--- src/rtl/regfile_pkg.sv ---
// Shared definitions for the register-file port driver.
//   state_t      : sequencer FSM states (RWAIT only reachable with READ_LAT=1)
//   DEF_ADDR_W   : default register address width
//   DEF_DATA_W   : default register data width
//   read_lat_ok  : legality check for the register-file read latency
package regfile_pkg;

  localparam int DEF_ADDR_W = 1;
  localparam int DEF_DATA_W = 1;

  typedef enum logic [1:0] {
    IDLE,
    WRITE,
    READ,
    RWAIT
  } state_t;

  function automatic bit read_lat_ok(int lat);
    return (lat == 0) || (lat == 1);
  endfunction

endpackage

--- src/rtl/regfile_port_driver_if.sv ---
// Command/response stream bundle for regfile_port_driver.
//   cmd_valid/cmd_ready : command handshake
//   cmd_write           : 1 = write, 0 = read
//   cmd_addr/cmd_wdata  : target register and write data
//   rsp_valid/rsp_ready : read-result handshake
//   rsp_rdata           : read result
// master = agent issuing commands, slave = the driver.
interface regfile_port_driver_if #(
  parameter int ADDR_W = 1,
  parameter int DATA_W = 1
) ();

  logic              cmd_valid;
  logic              cmd_ready;
  logic              cmd_write;
  logic [ADDR_W-1:0] cmd_addr;
  logic [DATA_W-1:0] cmd_wdata;
  logic              rsp_valid;
  logic              rsp_ready;
  logic [DATA_W-1:0] rsp_rdata;

  modport master (
    output cmd_valid, cmd_write, cmd_addr, cmd_wdata, rsp_ready,
    input  cmd_ready, rsp_valid, rsp_rdata
  );

  modport slave (
    input  cmd_valid, cmd_write, cmd_addr, cmd_wdata, rsp_ready,
    output cmd_ready, rsp_valid, rsp_rdata
  );

endinterface

--- src/rtl/regfile_rsp_fifo.sv ---
// Circular-buffer response FIFO for read results.
//   clk, rst_n : clock, synchronous active-low reset
//   push, din  : enqueue din (caller guarantees space, or a same-edge pop)
//   pop        : dequeue head (ignored when empty)
//   full/empty : occupancy flags
//   count      : number of stored entries
//   head       : oldest entry, stable until popped
module regfile_rsp_fifo #(
  parameter  int DEPTH = 2,
  parameter  int WIDTH = 1,
  localparam int CNT_W = $clog2(DEPTH + 1)
) (
  input  logic             clk,
  input  logic             rst_n,
  input  logic             push,
  input  logic             pop,
  input  logic [WIDTH-1:0] din,
  output logic             full,
  output logic             empty,
  output logic [CNT_W-1:0] count,
  output logic [WIDTH-1:0] head
);

  localparam int PTR_W = (DEPTH > 1) ? $clog2(DEPTH) : 1;

  logic [WIDTH-1:0] mem [DEPTH];
  logic [PTR_W-1:0] rd_ptr;
  logic [PTR_W-1:0] wr_ptr;
  logic             do_pop;

  function automatic logic [PTR_W-1:0] ptr_inc(logic [PTR_W-1:0] p);
    return (p == PTR_W'(DEPTH - 1)) ? '0 : p + PTR_W'(1);
  endfunction

  assign full   = (count == CNT_W'(DEPTH));
  assign empty  = (count == '0);
  assign head   = mem[rd_ptr];
  assign do_pop = pop && !empty;

  always_ff @(posedge clk) begin
    if (!rst_n) begin
      rd_ptr <= '0;
      wr_ptr <= '0;
      count  <= '0;
    end else begin
      if (push) begin
        mem[wr_ptr] <= din;
        wr_ptr      <= ptr_inc(wr_ptr);
      end
      if (do_pop) begin
        rd_ptr <= ptr_inc(rd_ptr);
      end
      case ({push, do_pop})
        2'b10:   count <= count + CNT_W'(1);
        2'b01:   count <= count - CNT_W'(1);
        default: count <= count;
      endcase
    end
  end

endmodule

--- src/rtl/regfile_port_driver.sv ---
// Command-to-port sequencer owning the access side of a register file.
//   clk, rst_n : clock, synchronous active-low reset
//   bus        : command/response streams (slave side)
//   regWrite, writeReg, writeData : register-file write port
//   readReg, readData             : register-file read port
//   busy       : an access is in progress (FSM not IDLE)
// One access at a time; read results are queued in regfile_rsp_fifo.
module regfile_port_driver
  import regfile_pkg::*;
#(
  parameter int ADDR_W    = DEF_ADDR_W,
  parameter int DATA_W    = DEF_DATA_W,
  parameter int READ_LAT  = 0,
  parameter int RSP_DEPTH = 2
) (
  input  logic                clk,
  input  logic                rst_n,
  regfile_port_driver_if.slave bus,
  output logic                regWrite,
  output logic [ADDR_W-1:0]   writeReg,
  output logic [DATA_W-1:0]   writeData,
  output logic [ADDR_W-1:0]   readReg,
  input  logic [DATA_W-1:0]   readData,
  output logic                busy
);

  localparam int CNT_W = $clog2(RSP_DEPTH + 1);

  if (!read_lat_ok(READ_LAT) || (RSP_DEPTH < 1)) begin : g_bad_param
    $error("regfile_port_driver: READ_LAT must be 0 or 1 and RSP_DEPTH >= 1");
  end

  state_t           state;
  state_t           state_nxt;
  logic             rdy_en;
  logic             accept;
  logic             in_flight;
  logic             read_done;
  logic             push;
  logic             pop;
  logic             fifo_full;
  logic             fifo_empty;
  logic [CNT_W-1:0] fifo_count;
  logic [DATA_W-1:0] fifo_head;

  assign accept = bus.cmd_valid && bus.cmd_ready;

  // State register
  always_ff @(posedge clk) begin
    if (!rst_n) state <= IDLE;
    else        state <= state_nxt;
  end

  // Next-state logic
  always_comb begin
    state_nxt = state;
    case (state)
      IDLE:    if (accept) state_nxt = bus.cmd_write ? WRITE : READ;
      WRITE:   state_nxt = IDLE;
      READ:    state_nxt = (READ_LAT == 1) ? RWAIT : IDLE;
      RWAIT:   state_nxt = IDLE;
      default: state_nxt = IDLE;
    endcase
  end

  // Output decode
  always_comb begin
    regWrite  = (state == WRITE);
    busy      = (state != IDLE);
    in_flight = (state == READ) || (state == RWAIT);
    read_done = ((state == READ) && (READ_LAT == 0)) || (state == RWAIT);
  end

  // rdy_en keeps cmd_ready low for the cycle following a reset edge even if
  // rst_n has already been released; the rst_n term covers the reset cycle.
  always_ff @(posedge clk) begin
    if (!rst_n) rdy_en <= 1'b0;
    else        rdy_en <= 1'b1;
  end

  assign bus.cmd_ready = rst_n && rdy_en && (state == IDLE) &&
                         ((int'(fifo_count) + int'(in_flight)) < RSP_DEPTH);

  // Port registers: loaded only on acceptance, held otherwise.
  always_ff @(posedge clk) begin
    if (!rst_n) begin
      writeReg  <= '0;
      writeData <= '0;
      readReg   <= '0;
    end else if (accept) begin
      if (bus.cmd_write) begin
        writeReg  <= bus.cmd_addr;
        writeData <= bus.cmd_wdata;
      end else begin
        readReg <= bus.cmd_addr;
      end
    end
  end

  // A slot is reserved at acceptance, so the full guard never drops data in
  // practice; a same-edge pop makes a push into a full FIFO legal.
  assign pop  = bus.rsp_valid && bus.rsp_ready;
  assign push = read_done && (!fifo_full || pop);

  regfile_rsp_fifo #(
    .DEPTH (RSP_DEPTH),
    .WIDTH (DATA_W)
  ) u_rsp_fifo (
    .clk   (clk),
    .rst_n (rst_n),
    .push  (push),
    .pop   (pop),
    .din   (readData),
    .full  (fifo_full),
    .empty (fifo_empty),
    .count (fifo_count),
    .head  (fifo_head)
  );

  assign bus.rsp_valid = !fifo_empty;
  assign bus.rsp_rdata = fifo_head;

endmodule

--- src/flat_wrapper.sv ---
// flat-port wrapper written by rule: the top's interface ports become plain ports
module regfile_port_driver_flat import regfile_pkg::*;
#(
  parameter int ADDR_W    = DEF_ADDR_W,
  parameter int DATA_W    = DEF_DATA_W,
  parameter int READ_LAT  = 0,
  parameter int RSP_DEPTH = 2
)
  (clk, rst_n, regWrite, writeReg, writeData, readReg, readData, busy, bus_cmd_valid, bus_cmd_write, bus_cmd_addr, bus_cmd_wdata, bus_rsp_ready, bus_cmd_ready, bus_rsp_valid, bus_rsp_rdata);
  regfile_port_driver_if #(.ADDR_W(ADDR_W), .DATA_W(DATA_W)) bus_i ();
  input  logic clk;
  input  logic rst_n;
  output logic regWrite;
  output logic [ADDR_W-1:0] writeReg;
  output logic [DATA_W-1:0] writeData;
  output logic [ADDR_W-1:0] readReg;
  input  logic [DATA_W-1:0] readData;
  output logic busy;
  input wire logic [$bits(bus_i.cmd_valid)-1:0] bus_cmd_valid;
  input wire logic [$bits(bus_i.cmd_write)-1:0] bus_cmd_write;
  input wire logic [$bits(bus_i.cmd_addr)-1:0] bus_cmd_addr;
  input wire logic [$bits(bus_i.cmd_wdata)-1:0] bus_cmd_wdata;
  input wire logic [$bits(bus_i.rsp_ready)-1:0] bus_rsp_ready;
  output wire logic [$bits(bus_i.cmd_ready)-1:0] bus_cmd_ready;
  output wire logic [$bits(bus_i.rsp_valid)-1:0] bus_rsp_valid;
  output wire logic [$bits(bus_i.rsp_rdata)-1:0] bus_rsp_rdata;
  assign bus_i.cmd_valid = bus_cmd_valid;
  assign bus_i.cmd_write = bus_cmd_write;
  assign bus_i.cmd_addr = bus_cmd_addr;
  assign bus_i.cmd_wdata = bus_cmd_wdata;
  assign bus_i.rsp_ready = bus_rsp_ready;
  assign bus_cmd_ready = bus_i.cmd_ready;
  assign bus_rsp_valid = bus_i.rsp_valid;
  assign bus_rsp_rdata = bus_i.rsp_rdata;
  regfile_port_driver #(.ADDR_W(ADDR_W), .DATA_W(DATA_W), .READ_LAT(READ_LAT), .RSP_DEPTH(RSP_DEPTH)) u_core (.clk(clk), .rst_n(rst_n), .bus(bus_i), .regWrite(regWrite), .writeReg(writeReg), .writeData(writeData), .readReg(readReg), .readData(readData), .busy(busy));
endmodule
--- config.mk ---
export PLATFORM = asap7
export DESIGN_NAME = regfile_port_driver_flat
export DESIGN_NICKNAME = d
export VERILOG_FILES = /design/src/rtl/regfile_pkg.sv /design/src/rtl/regfile_port_driver_if.sv /design/src/rtl/regfile_rsp_fifo.sv /design/src/rtl/regfile_port_driver.sv /design/src/flat_wrapper.sv
export SDC_FILE = /design/constraint.sdc
export NUM_CORES = 1
export LEC_CHECK = 0
export ABC_AREA = 1
export BUFFER_PORTS_ARGS = -buffer_cell BUFx2_ASAP7_75t_R
export CELL_PAD_IN_SITES_DETAIL_PLACEMENT = 1
export CELL_PAD_IN_SITES_GLOBAL_PLACEMENT = 1
export CORE_MARGIN = 1.5
export CORE_UTILIZATION = 44
export CORNER = BC
export CTS_BUF_LIST = BUFx8_ASAP7_75t_R
export CTS_CLUSTER_SIZE = 28
export DETAILED_ROUTE_END_ITERATION = 8
export PLACE_DENSITY = 0.88
export SLEW_MARGIN = 20
export SYNTH_ARGS = -nofsm -noshare
export SYNTH_HDL_FRONTEND = slang
export SYNTH_SLANG_ARGS = --single-unit
--- constraint.sdc ---
# times in ps, capacitances in fF
create_clock -name clk -period 185 [get_ports clk]
set_input_delay 18.5 -clock clk [delete_from_list [all_inputs] [get_ports clk]]
set_output_delay 18.5 -clock clk [all_outputs]
set_load 1 [all_outputs]
Word level (Yosys, flattened, before mapping)
Memory sizes are Yosys's and may differ from the RTL's. A register that Yosys moved wholly into a read port is not among the register bits.
Cells that the tools add are included.
W data, S select, Z words.
Operators by class
  $add $sub $neg: 5
  $lt $le $gt $ge: 1
  eq/ne operators: 7
  muxes and demuxes: 12
  bitwise gates (word level): 1
  reductions and logical operators: 18
Operators with widths (number)
  $lt A32 B3 Y1 const B: 1
  $eq A2 B2 Y1 const B: 4
  $mux W1: 8
  $pmux W2 S2: 2
  $logic_and A1 B1 Y1: 7
  $eq A2 B1 Y1 const B: 2
  $logic_not A2 Y1: 2
  $mux W2: 2
  $reduce_and A2 Y1: 2
  $reduce_bool A2 Y1: 2
  $add A2 B1 Y3: 1
  $reduce_or A3 Y1: 1
  $add A1 B1 Y1 const B: 2
  $add A2 B1 Y2 const B: 1
  $logic_not A1 Y1: 2
  $logic_or A1 B1 Y1: 2
  $ne A2 B1 Y1 const B: 1
  $sub A2 B1 Y2 const B: 1
  $not A1 Y1: 1
Storage, ports and cells
  bits in registers: 10
  RAM bits: 2
  input bits: 8
  output and inout bits: 8
  logic and storage cells: 53
  memories: 1
Memories
  u_core.u_rsp_fifo.mem: words 2, bits a word 1, read ports 1, clocked after Yosys merged registers in 1, wr ports 1, RTL line regfile_rsp_fifo.sv:26  | logic [WIDTH-1:0] mem [DEPTH];

Logic depth before layout (Yosys ltp)
Gate-level depths: netlist of the first run.
  depth after elaboration: 8
  depth in mapped cells: 6
  depth with buffers taken out: 6

Modules after synthesis
From an unflattened synthesis of the first run, not the netlist that was laid out.
Unflattened totals
  cell total of the unflattened synthesis: 82
  area, all modules: 10.702 sq um
Modules (own cells, without submodules)
  regfile_rsp_fifo: instances 1, cells each 43, area an instance 5.672 sq um, sequential area each 2.041 sq um
  regfile_port_driver: instances 1, cells each 39, area an instance 5.030 sq um, sequential area each 1.750 sq um

Least setup slack after synthesis of the first run
OpenSTA, ideal clock, no wires.
  kind: reg2reg
  start point: register u_core.state[1]
  end point: register u_core.u_rsp_fifo.count[1]
  setup time: 15.2 ps
  arrival: 122.3 ps
  data required time: 169.8 ps
  slack: 47.5 ps
  cell stages (with the launch flop): 5
  buffers on the path: 0
  period minus slack after synthesis: 137.5 ps
  cell sequence: DFFHQNx1 > INVx2 > AND3x1 > XOR2x1 > AND3x2
Between the ends
  cells in the longest elaborated chain, start to end: 5
  elaborated cells on any way between the ends: 8
  classes of those cells: eq/ne: 4; mux: 1; reduce/logical: 3
Ends and longest elaborated chain
  start: declaration: RTL line regfile_port_driver.sv:33  | state_t state;
  start signal: assignment: RTL line regfile_port_driver.sv:51  | else state <= state_nxt;
  $eq A2 B2 Y1: RTL line regfile_port_driver.sv:71  | read_done = ((state == READ) && (READ_LAT == 0)) || (state == RWAIT);
  $logic_or A1 B1 Y1 (*): RTL line regfile_port_driver.sv:71
  $logic_and A1 B1 Y1 (*): RTL line regfile_port_driver.sv:103  | assign push = read_done && (!fifo_full || pop);
  $eq A2 B1 Y1 / $eq A2 B2 Y1 (equally long branches): RTL line regfile_rsp_fifo.sv:53  | case ({push, do_pop})
  $pmux W2 S2 / $reduce_bool A2 Y1 (equally long branches)
  end signal: assignment: RTL line regfile_rsp_fifo.sv:54  | 2'b10: count <= count + CNT_W'(1);
  end signal: assignment: RTL line regfile_rsp_fifo.sv:55  | 2'b01: count <= count - CNT_W'(1);
  end signal: assignment: RTL line regfile_rsp_fifo.sv:56  | default: count <= count;
  end: declaration: RTL line regfile_rsp_fifo.sv:20  | output logic [CNT_W-1:0] count,
Mark *: on every way between the ends. The rest lies on a longest branch, timed or not.
A chain may end at the register's enable or synchronous reset.

Worst setup path in the final report of the first run
  start point: register u_core.u_rsp_fifo.count[1]
  end point: output bus_cmd_ready
Between the ends
  cells in the longest elaborated chain, start to end: 3
Ends and longest elaborated chain
  $add A2 B1 Y3: RTL line regfile_port_driver.sv:82  | ((int'(fifo_count) + int'(in_flight)) < RSP_DEPTH);
  $lt A32 B3 Y1: RTL line regfile_port_driver.sv:82
  $logic_and A1 B1 Y1: RTL line regfile_port_driver.sv:81  | assign bus.cmd_ready = rst_n && rdy_en && (state == IDLE) &&
  end: declaration: RTL line flat_wrapper.sv:24  | output wire logic [$bits(bus_i.cmd_ready)-1:0] bus_cmd_ready;
No other way between the ends.

==> results of run 1 <==
-- metal layers --
layer	up-vias	share of wire	global-route usage	routed length (um)
M1	299	-	-	-
M2	395	0.38	0.08338	74
M3	25	0.49	0.08536	97
M5	0	0.051	0.02012	10
M6	0	0	0	0
M7	-	0	0	0
M4	14	0.071	0.01843	14
-- worst max-delay path by stage --
stage | startpoint | endpoint | slack [ps] | depth (start not counted)
floorplan | u_core.state[1] | u_core.u_rsp_fifo.count[1] | 48 | 4
global placement | u_core.u_rsp_fifo.count[0] | u_core.u_rsp_fifo.count[1] | 40 | 4
detailed placement | u_core.u_rsp_fifo.count[0] | u_core.u_rsp_fifo.count[1] | 37 | 4
CTS | u_core.u_rsp_fifo.count[1] | bus_cmd_ready | 22 | 3
global route | u_core.u_rsp_fifo.count[1] | bus_cmd_ready | 18 | 3
finish | u_core.u_rsp_fifo.count[1] | bus_cmd_ready | 23 | 3
-- through the flow --
| step | power, mW | area (um^2) | util | cells |
|---|---|---|---|---|
| floorplan | 0.1580 | 10.60 | - | 81 |
| global placement | 0.1706 | 12.54 | 0.5621 | 129 |
| detailed placement | 0.1717 | 12.54 | 0.5621 | 129 |
| CTS | 0.2838 | 13.25 | 0.5941 | 135 |
| global route | 0.2894 | 13.25 | 0.5941 | 135 |
| finish | 0.2829 | 13.25 | 0.5941 | 135 |
-- power by group through the flow --
| stage | Clock, mW | Combinational (mW) | Sequential (mW) |
|---|---|---|---|
| floorplan | 0 | 0.0349 | 0.123 |
| global placement | 0 | 0.0455 | 0.125 |
| detailed placement | 0 | 0.0464 | 0.125 |
| CTS | 0.114 | 0.0476 | 0.123 |
| global route | 0.117 | 0.0493 | 0.123 |
| finish | 0.114 | 0.0468 | 0.122 |
-- final cells by class --
cell class / count / share of cell area
Inverter: 15 / 0.05831
Sequential cell: 13 / 0.2860
Multi-Input combinational cell: 52 / 0.4444
Timing Repair Buffer: 17 / 0.09351
Clock buffer: 3 / 0.03960
Clock inverter: 1 / 0.003300
Tap cell: 34 / 0.07481
-- cells by family after synthesis --
kind of cell / after synthesis / synth area share
and+or+nand+nor: 29 / 0.3109
AOI/OAI and AO/OA: 22 / 0.2283
buffers and inverters: 16 / 0.08666
DFF: 13 / 0.3576
xor gates and xnor gates: 1 / 0.01651
-- placed cells by master (no fill, tap or decap), types with 3 or more instances in the layout --
cell type and n:
BUFx8 3, BUFx2 17, NAND3x1 5, DFFHQNx1 13
NOR2x1 10, OAI21x1 7, AO21x1 4, INVx1 11
INVx2 3, AOI21x1 9, AND3x1 5
-- worst reg2reg max path, delay by kind of cell (launching register included) --
family | cells | stage delay [ps]
AND/OR/NAND/NOR | 1 | 11
AO/OA/AOI/OAI | 3 | 40
flip-flops | 1 | 57
buffers and inverters | 2 | 28
==> impl_metrics.py, run 1 <==
metrics = {
    "worst_setup_path": {
        "crit_family": "flip-flops",
        "arrival_ps": 144,
        "critPathBufInv": 1,
        "crit_chain": "NAND3x1 > NOR2x1 > BUFx2",
        "rr_endpoint": "u_core.u_rsp_fifo.mem[1]",
        "regToRegStartpoint": "u_core.u_rsp_fifo.count[1]",
        "r2r_setup_slack_ps": 42,
        "startpoint_type": "flip-flop",
        "end_kind": "primary output",
        "cp.required_ps": 167,
        "max_stage_delay_ps": 57,
        "cp_slowest_cell": "DFFHQNx1",
        "reg2reg_depth": 6,
        "path_class": "flip-flop to primary output",
        "cp_max_fo": 4,
    },
    "global_routing": {
        "grt_pass1_vias": 774,
        "overflow": 0,
        "grt_max_degree": 9,
        "grt_pass1_wl_um": 337,
        "grt_usage": 0.04246,
    },
    "yosys": {
        "yosys.area.top_type": "DFFHQNx1",
        "ys_types": 21,
        "avgSynthCellArea_um2": 0.1309,
        "async_reset_ff_frac": 0,
        "synth_fp_nets": 89,
        "ys_warn_count": 1,
        "ys_top_cells_by_area": "DFFHQNx1 36%, AOI21x1 9.9%, NOR2x1 8.3%",
        "post-synth-top-count-cell": "DFFHQNx1",
        "synthFlopType": "DFFHQNx1",
        "yosysTopAreaCellShare": 0.3576,
        "ys_seq_area_frac": 0.3576,
        "synth_seq_cells": 13,
        "syn_area_um2": 10.60,
        "synthCells": 81,
        "synth_commonest_cells": "13 x DFFHQNx1, 10 x INVx1, 10 x NOR2x1, 9 x AOI21x1, 7 x OAI21x1",
    },
    "finish": {
        "fillers": 169,
        "drive_gt1_frac": 0.3366,
        "top_regs": "u_core.state x2, u_core.u_rsp_fifo.count x2, u_core.u_rsp_fifo.mem x2",
        "multiInputGateArea_um2": 5.890,
        "register_area_um2": 3.791,
        "final_nets": 110,
        "n_antenna_cell": 0,
        "area_delta_synth_final_pct": 25.03,
    },
    "clocking": {
        "cts_setup_buffers": 0,
        "cts_made_buffers": 3,
        "clock_path_buffers": 2,
        "cts_root_buffer": "BUFx8",
        "postCtsHoldBufs": 2,
        "insertion_delay_ps": 33,
        "cts_tree": "done",
        "cts.repair.resized": 0,
        "cts.sinks": 13,
        "htreeDepth": 1,
        "clk_pin_slew_ps": 9,
    },
    "place": {
        "gp_congestion": 0.4801,
        "post-place-ws_ps": 37.23,
        "place_hpwl_um": 163.3,
        "place.port_buffers": 15,
    },
    "floorplanning": {
        "die_h_um": 7.908,
        "core.rowCount": 17,
        "initial_core_util": 0.4752,
        "dieArea_um2": 62.54,
        "die_x_um": 7.908,
        "core_um2": 22.31,
        "ioPinCount": 16,
    },
    "run": {
        "cap_violations": 0,
    },
    "pwr": {
        "p_switching_mw": 0.07151,
        "clkPwrFrac": 0.402,
        "pwr-share-seq": 0.433,
        "total_leakage_power_nw": 7.811,
        "combPwrFrac": 0.165,
        "p_per_area_nw_per_um2": 21340,
        "irDropWorstVdd_v": 0.007044,
        "p_sw_frac": 0.2528,
        "p_int_mw": 0.2114,
    },
    "timing": {
        "fin_crit_sh": 0.8760,
        "rsz0062_at_grt": "no",
        "hold_viol": 0,
        "setup_tns_ps": 0,
        "maxSlewHeadroom": 0.7938,
        "whs_ps": 1.293,
        "finClkSkew_ps": 0.7681,
        "slew_violations": 0,
        "finalSetupViolations": 0,
        "fin_crit_ps": 162.1,
        "fin_ws_ps": 22.94,
        "worstMarginPinSlew_ps": 65.99,
        "clock.fmax_ghz": 6.171,
    },
    "detailed_routing": {
        "dr.pass1.iters": 2,
        "wirelength_um": 197,
        "antenna_left": 0,
        "num_vias": 733,
        "drt_iter0_drc": 27,
        "vias_per_cell": 5.430,
        "drc": 0,
        "wl_per_cell_um": 1.459,
    },
    "min_path": {
        "hold_path_end": "u_core.u_rsp_fifo.mem[1]",
        "holdPathStages": 2,
        "hold_start": "readData",
        "hold_path_class": "primary input to flip-flop",
    },
    "outcome": {
        "outcome": "finished, final reports clean",
    },
}
No activity file was read; power rests on OpenSTA's default activity.
==> run 2: changes to the inputs <==
--- a/config.mk
+++ b/config.mk
@@ -9,7 +9,6 @@
 export BUFFER_PORTS_ARGS = -buffer_cell BUFx2_ASAP7_75t_R
 export CELL_PAD_IN_SITES_DETAIL_PLACEMENT = 1
 export CELL_PAD_IN_SITES_GLOBAL_PLACEMENT = 1
-export CORE_MARGIN = 1.5
 export CORE_UTILIZATION = 44
 export CORNER = BC
 export CTS_BUF_LIST = BUFx8_ASAP7_75t_R
==> impl_metrics.py, run 2 (same netlist as run 1, synthesis figures left out) <==
metrics = {
    "clocking": {
        "htreeDepth": 1,
        "clk_pin_slew_ps": 9,
        "cts_tree": "done",
        "insertion_delay_ps": 32,
        "cts_setup_buffers": 0,
        "cts_root_buffer": "BUFx8",
        "clock_path_buffers": 2,
        "cts.sinks": 13,
        "cts_made_buffers": 3,
    },
    "finish": {
        "drive_gt1_frac": 0.3366,
        "top_regs": "u_core.state x2, u_core.u_rsp_fifo.count x2, u_core.u_rsp_fifo.mem x2",
        "register_area_um2": 3.791,
        "final_nets": 110,
        "final_area_um2": 13.25,
        "mostFrequentLayoutCells": "17 x BUFx2, 13 x DFFHQNx1, 11 x INVx1",
        "final_core_util": 0.5941,
        "multiInputGateArea_um2": 5.890,
        "layout_commonest_cell": "BUFx2",
        "fillers": 176,
        "final_cell_count_no_fill": 135,
        "area_delta_synth_final_pct": 25.03,
        "n_antenna_cell": 0,
    },
    "outcome": {
        "outcome": "finished, final reports clean",
    },
    "timing": {
        "fin_ws_ps": 24.78,
        "rsz0062_at_grt": "no",
        "maxSlewHeadroom": 0.7890,
        "finClkSkew_ps": 0.7582,
        "hold_viol": 0,
        "finalSetupViolations": 0,
        "worstMarginPinSlew_ps": 67.53,
        "fin_crit_ps": 160.2,
        "setup_tns_ps": 0,
        "slew_violations": 0,
        "clock.fmax_ghz": 6.241,
        "fin_crit_sh": 0.8660,
    },
    "floorplanning": {
        "ioPinCount": 16,
        "core.rowCount": 17,
        "die_x_um": 6.908,
        "die_h_um": 6.908,
        "dieArea_um2": 47.72,
        "initial_core_util": 0.4752,
        "core_um2": 22.31,
    },
    "detailed_routing": {
        "vias_per_cell": 5.244,
        "drc": 0,
        "wl_per_cell_um": 1.356,
        "antenna_left": 0,
        "num_vias": 708,
        "drt_iter0_drc": 12,
        "wirelength_um": 183,
        "dr.pass1.iters": 2,
    },
    "global_routing": {
        "grtUsagem2": 0.1075,
        "grt_pass1_wl_um": 326,
        "grt-busiest-layer": "M2",
        "globalRoutem4Util": 0.02573,
        "grt_pass1_vias": 772,
        "grt_usage": 0.05254,
        "use_m3": 0.09883,
        "overflow": 0,
        "grt_max_degree": 9,
    },
    "place": {
        "gp_congestion": 0.4767,
        "place.port_buffers": 15,
        "placed_area_um2": 12.54,
        "dp.cells": 129,
        "post-place-ws_ps": 37.20,
        "place_hpwl_um": 140.8,
    },
    "worst_setup_path": {
        "arrival_ps": 142,
        "crit_chain": "NAND3x1 > NOR2x1 > BUFx2",
        "end_kind": "primary output",
        "crit_family": "flip-flops",
        "path_class": "flip-flop to primary output",
        "critPathBufInv": 1,
        "max_stage_delay_ps": 56,
        "cp_max_fo": 4,
        "startpoint_type": "flip-flop",
        "cp.required_ps": 167,
        "cp_slowest_cell": "DFFHQNx1",
    },
    "pwr": {
        "p_int_mw": 0.2114,
        "combPwrFrac": 0.166,
        "irDropWorstVdd_v": 0.006911,
        "p_switching_mw": 0.07012,
        "clkPwrFrac": 0.399,
        "p_per_area_nw_per_um2": 21240,
        "p_sw_frac": 0.2491,
        "pwr-share-seq": 0.435,
        "total_leakage_power_nw": 7.811,
    },
    "min_path": {
        "hold_path_class": "primary input to flip-flop",
    },
    "run": {
        "cap_violations": 0,
    },
}
[run 2: cell counts in the layout (fill, tap and decap cells not counted)]
Identical to the previous run, type by type.
[run 2: through the flow]
stage / total power [mW] / hold WS (ps)
finish: 0.2815 / 1.509
global route: 0.2894 / 0.7494
CTS: 0.2830 / 1.433
detailed placement: 0.1713 / 26.40
global placement: 0.1703 / 26.34
floorplan: 0.1580 / 9.302
[run 2: final timing paths]
| check | from | end | slack [ps] | cells past startpoint |
|---|---|---|---|---|
| max | u_core.u_rsp_fifo.count[1] | bus_cmd_ready | 25 | 3 |
| min | readData | u_core.u_rsp_fifo.mem[0] | 2 | 2 |
| max reg2reg | u_core.u_rsp_fifo.count[1] | u_core.u_rsp_fifo.count[0] | 41 | 6 |
| min reg2reg | u_core.readReg | u_core.readReg | 44 | 3 |
[run 2: final cells by class]
| class | instances | area share |
|---|---|---|
| timing repair buffer | 17 | 0.09351 |
| sequential | 13 | 0.2860 |
| clock inverter | 1 | 0.003300 |
| tap | 34 | 0.07481 |
| inverter | 15 | 0.05831 |
| multi-input combinational | 52 | 0.4444 |
| clock buffer | 3 | 0.03960 |
[run 2: power groups by stage]
stage	Clock, mW	Sequential (mW)	Combinational (mW)
6_report	0.112	0.122	0.0468
2_1_floorplan	0	0.123	0.0349
3_5_place_dp	0	0.125	0.0461
4_1_cts	0.113	0.123	0.0473
5_1_grt	0.117	0.123	0.0493
3_3_place_gp	0	0.125	0.0453
[run 2: layer usage]
metal	up-vias	share of wire	wire length, um
M1	298	-	-
M3	29	0.46	85
M5	0	0.055	10
M7	-	0	0
M2	368	0.41	75
M6	0	0	0
M4	13	0.060	11
[run 2: what timing repair did]
action | CTS | global route
resized for setup | 0 | 0
hold endpoints to repair | 2 | 0
hold buffers | 2 | 0
==> run 3: changes to the inputs <==
--- a/config.mk
+++ b/config.mk
@@ -9,12 +9,12 @@
 export BUFFER_PORTS_ARGS = -buffer_cell BUFx2_ASAP7_75t_R
 export CELL_PAD_IN_SITES_DETAIL_PLACEMENT = 1
 export CELL_PAD_IN_SITES_GLOBAL_PLACEMENT = 1
-export CORE_UTILIZATION = 44
+export CORE_UTILIZATION = 45
 export CORNER = BC
 export CTS_BUF_LIST = BUFx8_ASAP7_75t_R
 export CTS_CLUSTER_SIZE = 28
 export DETAILED_ROUTE_END_ITERATION = 8
-export PLACE_DENSITY = 0.88
+export PLACE_DENSITY = 0.89
 export SLEW_MARGIN = 20
 export SYNTH_ARGS = -nofsm -noshare
 export SYNTH_HDL_FRONTEND = slang
==> constraint.sdc (replaced) <==
# times in ps, capacitances in fF
create_clock -name clk -period 198 [get_ports clk]
set_input_delay 19.8 -clock clk [delete_from_list [all_inputs] [get_ports clk]]
set_output_delay 19.8 -clock clk [all_outputs]
set_load 1 [all_outputs]
==> impl_metrics.py, run 3 (same netlist as run 1, synthesis figures left out) <==
metrics = {
    "clocking": {
        "cts_made_buffers": 3,
        "clock_path_buffers": 2,
        "cts.sinks": 13,
        "postCtsHoldBufs": 1,
        "cts.repair.resized": 0,
        "clk_pin_slew_ps": 10,
        "htreeDepth": 1,
        "insertion_delay_ps": 33,
        "cts_setup_buffers": 0,
        "cts_tree": "done",
        "cts_root_buffer": "BUFx8",
    },
    "worst_setup_path": {
        "crit_chain": "NAND3x1 > NOR2x1 > BUFx2",
        "crit_family": "flip-flops",
        "cp_slowest_cell": "DFFHQNx1",
        "cp.required_ps": 178,
        "reg2reg_depth": 4,
        "critPathBufInv": 1,
        "arrival_ps": 143,
        "rr_endpoint": "u_core.u_rsp_fifo.count[1]",
        "max_stage_delay_ps": 57,
        "startpoint_type": "flip-flop",
        "path_class": "flip-flop to primary output",
        "cp_max_fo": 4,
        "end_kind": "primary output",
        "r2r_setup_slack_ps": 53,
        "regToRegStartpoint": "u_core.u_rsp_fifo.count[0]",
        "crit_cells": 3,
    },
    "floorplanning": {
        "dieArea_um2": 46.96,
        "ioPinCount": 16,
        "die_h_um": 6.853,
        "die_x_um": 6.853,
        "initial_core_util": 0.4805,
        "core_um2": 22.06,
        "core.rowCount": 17,
    },
    "timing": {
        "finalSetupViolations": 0,
        "hold_viol": 0,
        "fin_crit_sh": 0.8221,
        "setup_tns_ps": 0,
        "clock.fmax_ghz": 6.144,
        "finClkSkew_ps": 1.320,
        "worstMarginPinSlew_ps": 66.16,
        "fin_crit_ps": 162.8,
        "maxSlewHeadroom": 0.7932,
        "rsz0062_at_grt": "no",
        "slew_violations": 0,
    },
    "detailed_routing": {
        "drt_iter0_drc": 18,
        "num_vias": 709,
        "m4_length_um": 7,
        "wl_m2_um": 74,
        "wl_per_cell_um": 1.448,
        "antenna_left": 0,
        "drc": 0,
        "vias_per_cell": 5.291,
        "wirelength_um": 194,
        "wl_m3_um": 99,
        "dr.pass1.iters": 3,
    },
    "run": {
        "cap_violations": 0,
    },
    "finish": {
        "final_core_util": 0.5975,
        "area_delta_synth_final_pct": 24.34,
        "fillers": 169,
        "n_antenna_cell": 0,
        "drive_gt1_frac": 0.3300,
        "top_regs": "u_core.state x2, u_core.u_rsp_fifo.count x2, u_core.u_rsp_fifo.mem x2",
        "layout_commonest_cell": "BUFx2",
        "final_nets": 109,
        "final_cell_count_no_fill": 134,
        "mostFrequentLayoutCells": "16 x BUFx2, 13 x DFFHQNx1, 11 x INVx1",
    },
    "pwr": {
        "p_switching_mw": 0.06751,
        "pwr-share-seq": 0.432,
        "combPwrFrac": 0.164,
        "irDropWorstVdd_v": 0.006329,
        "clkPwrFrac": 0.404,
        "p_int_mw": 0.1971,
        "p_per_area_nw_per_um2": 20070,
        "total_leakage_power_nw": 7.767,
        "p_sw_frac": 0.2552,
    },
    "global_routing": {
        "grt_pass1_wl_um": 336,
        "grt_pass1_vias": 766,
        "grt_max_degree": 9,
        "overflow": 0,
        "grt_usage": 0.05633,
    },
    "min_path": {
        "hold_start": "bus_cmd_write",
        "holdPathStages": 2,
        "hold_path_class": "primary input to flip-flop",
        "hold_path_end": "u_core.state[1]",
    },
    "place": {
        "gp_congestion": 0.4815,
        "dp.cells": 129,
        "place_hpwl_um": 155.8,
        "place.port_buffers": 15,
    },
    "outcome": {
        "outcome": "finished, final reports clean",
    },
}
==> run 3: cell types whose count changed in the layout (fill, tap and decap cells not counted) <==
cell | previous run | this run
BUFx2 | 17 | 16
==> run 3: metrics by stage <==
step / cell area [um^2] / hold slack (ps) / power, mW / worst slack (ps)
final: 13.18 / 0.6085 / 0.2646 / 35.23
after global routing: 13.18 / 0.4118 / 0.2728 / 30.46
after CTS: 13.18 / 0.6621 / 0.2663 / 34.25
after detailed placement: 12.54 / 27.86 / 0.1603 / 47.23
after global placement: 12.54 / 27.70 / 0.1591 / 52.69
after floorplan: 10.60 / 10.60 / 0.1477 / 60.54
==> run 3: power by group through the flow <==
stage / Clock (mW) / Combinational (mW) / Sequential (mW)
after global placement: 0 / 0.0424 / 0.117
after CTS: 0.108 / 0.0439 / 0.115
after floorplan: 0 / 0.0326 / 0.115
after detailed placement: 0 / 0.0434 / 0.117
after global routing: 0.112 / 0.0458 / 0.115
final: 0.107 / 0.0434 / 0.114
==> run 3: per-layer routing <==
metal | global-route usage | share of wire | vias to the layer above
M7 | 0 | 0 | -
M3 | 0.1166 | 0.51 | 29
M6 | 0 | 0 | 0
M1 | - | - | 296
M5 | 0.03415 | 0.062 | 0
M4 | 0.01715 | 0.036 | 14
M2 | 0.1068 | 0.38 | 370
==> run 3: worst register-to-register path: stages, from the launching register on <==
cell and delay [ps]:
DFFHQNx1 61, INVx3 15, AND3x1 24, XOR2x1 17, AND3x2 20
==> run 3: worst max-delay path by stage <==
stage	start	end	slack, ps
2_1_floorplan	u_core.state[1]	u_core.u_rsp_fifo.count[1]	61
3_3_place_gp	u_core.u_rsp_fifo.count[0]	u_core.u_rsp_fifo.count[1]	53
3_5_place_dp	u_core.u_rsp_fifo.count[0]	u_core.u_rsp_fifo.count[1]	47
4_1_cts	u_core.u_rsp_fifo.count[1]	bus_cmd_ready	34
5_1_grt	u_core.u_rsp_fifo.count[1]	bus_cmd_ready	30
6_report	u_core.u_rsp_fifo.count[1]	bus_cmd_ready	35
==> run 3: final cells by class <==
class                   instances  area [um^2]  share of cell area
well taps                      34       0.9914             0.07522
multi-input cells              52        5.890              0.4469
repair buffers                 16        1.166             0.08850
clock buffers                   3       0.5249             0.03982
inverters                      15       0.7727             0.05863
flip-flops and latches         13        3.791              0.2876
clock inverters                 1      0.04374            0.003319
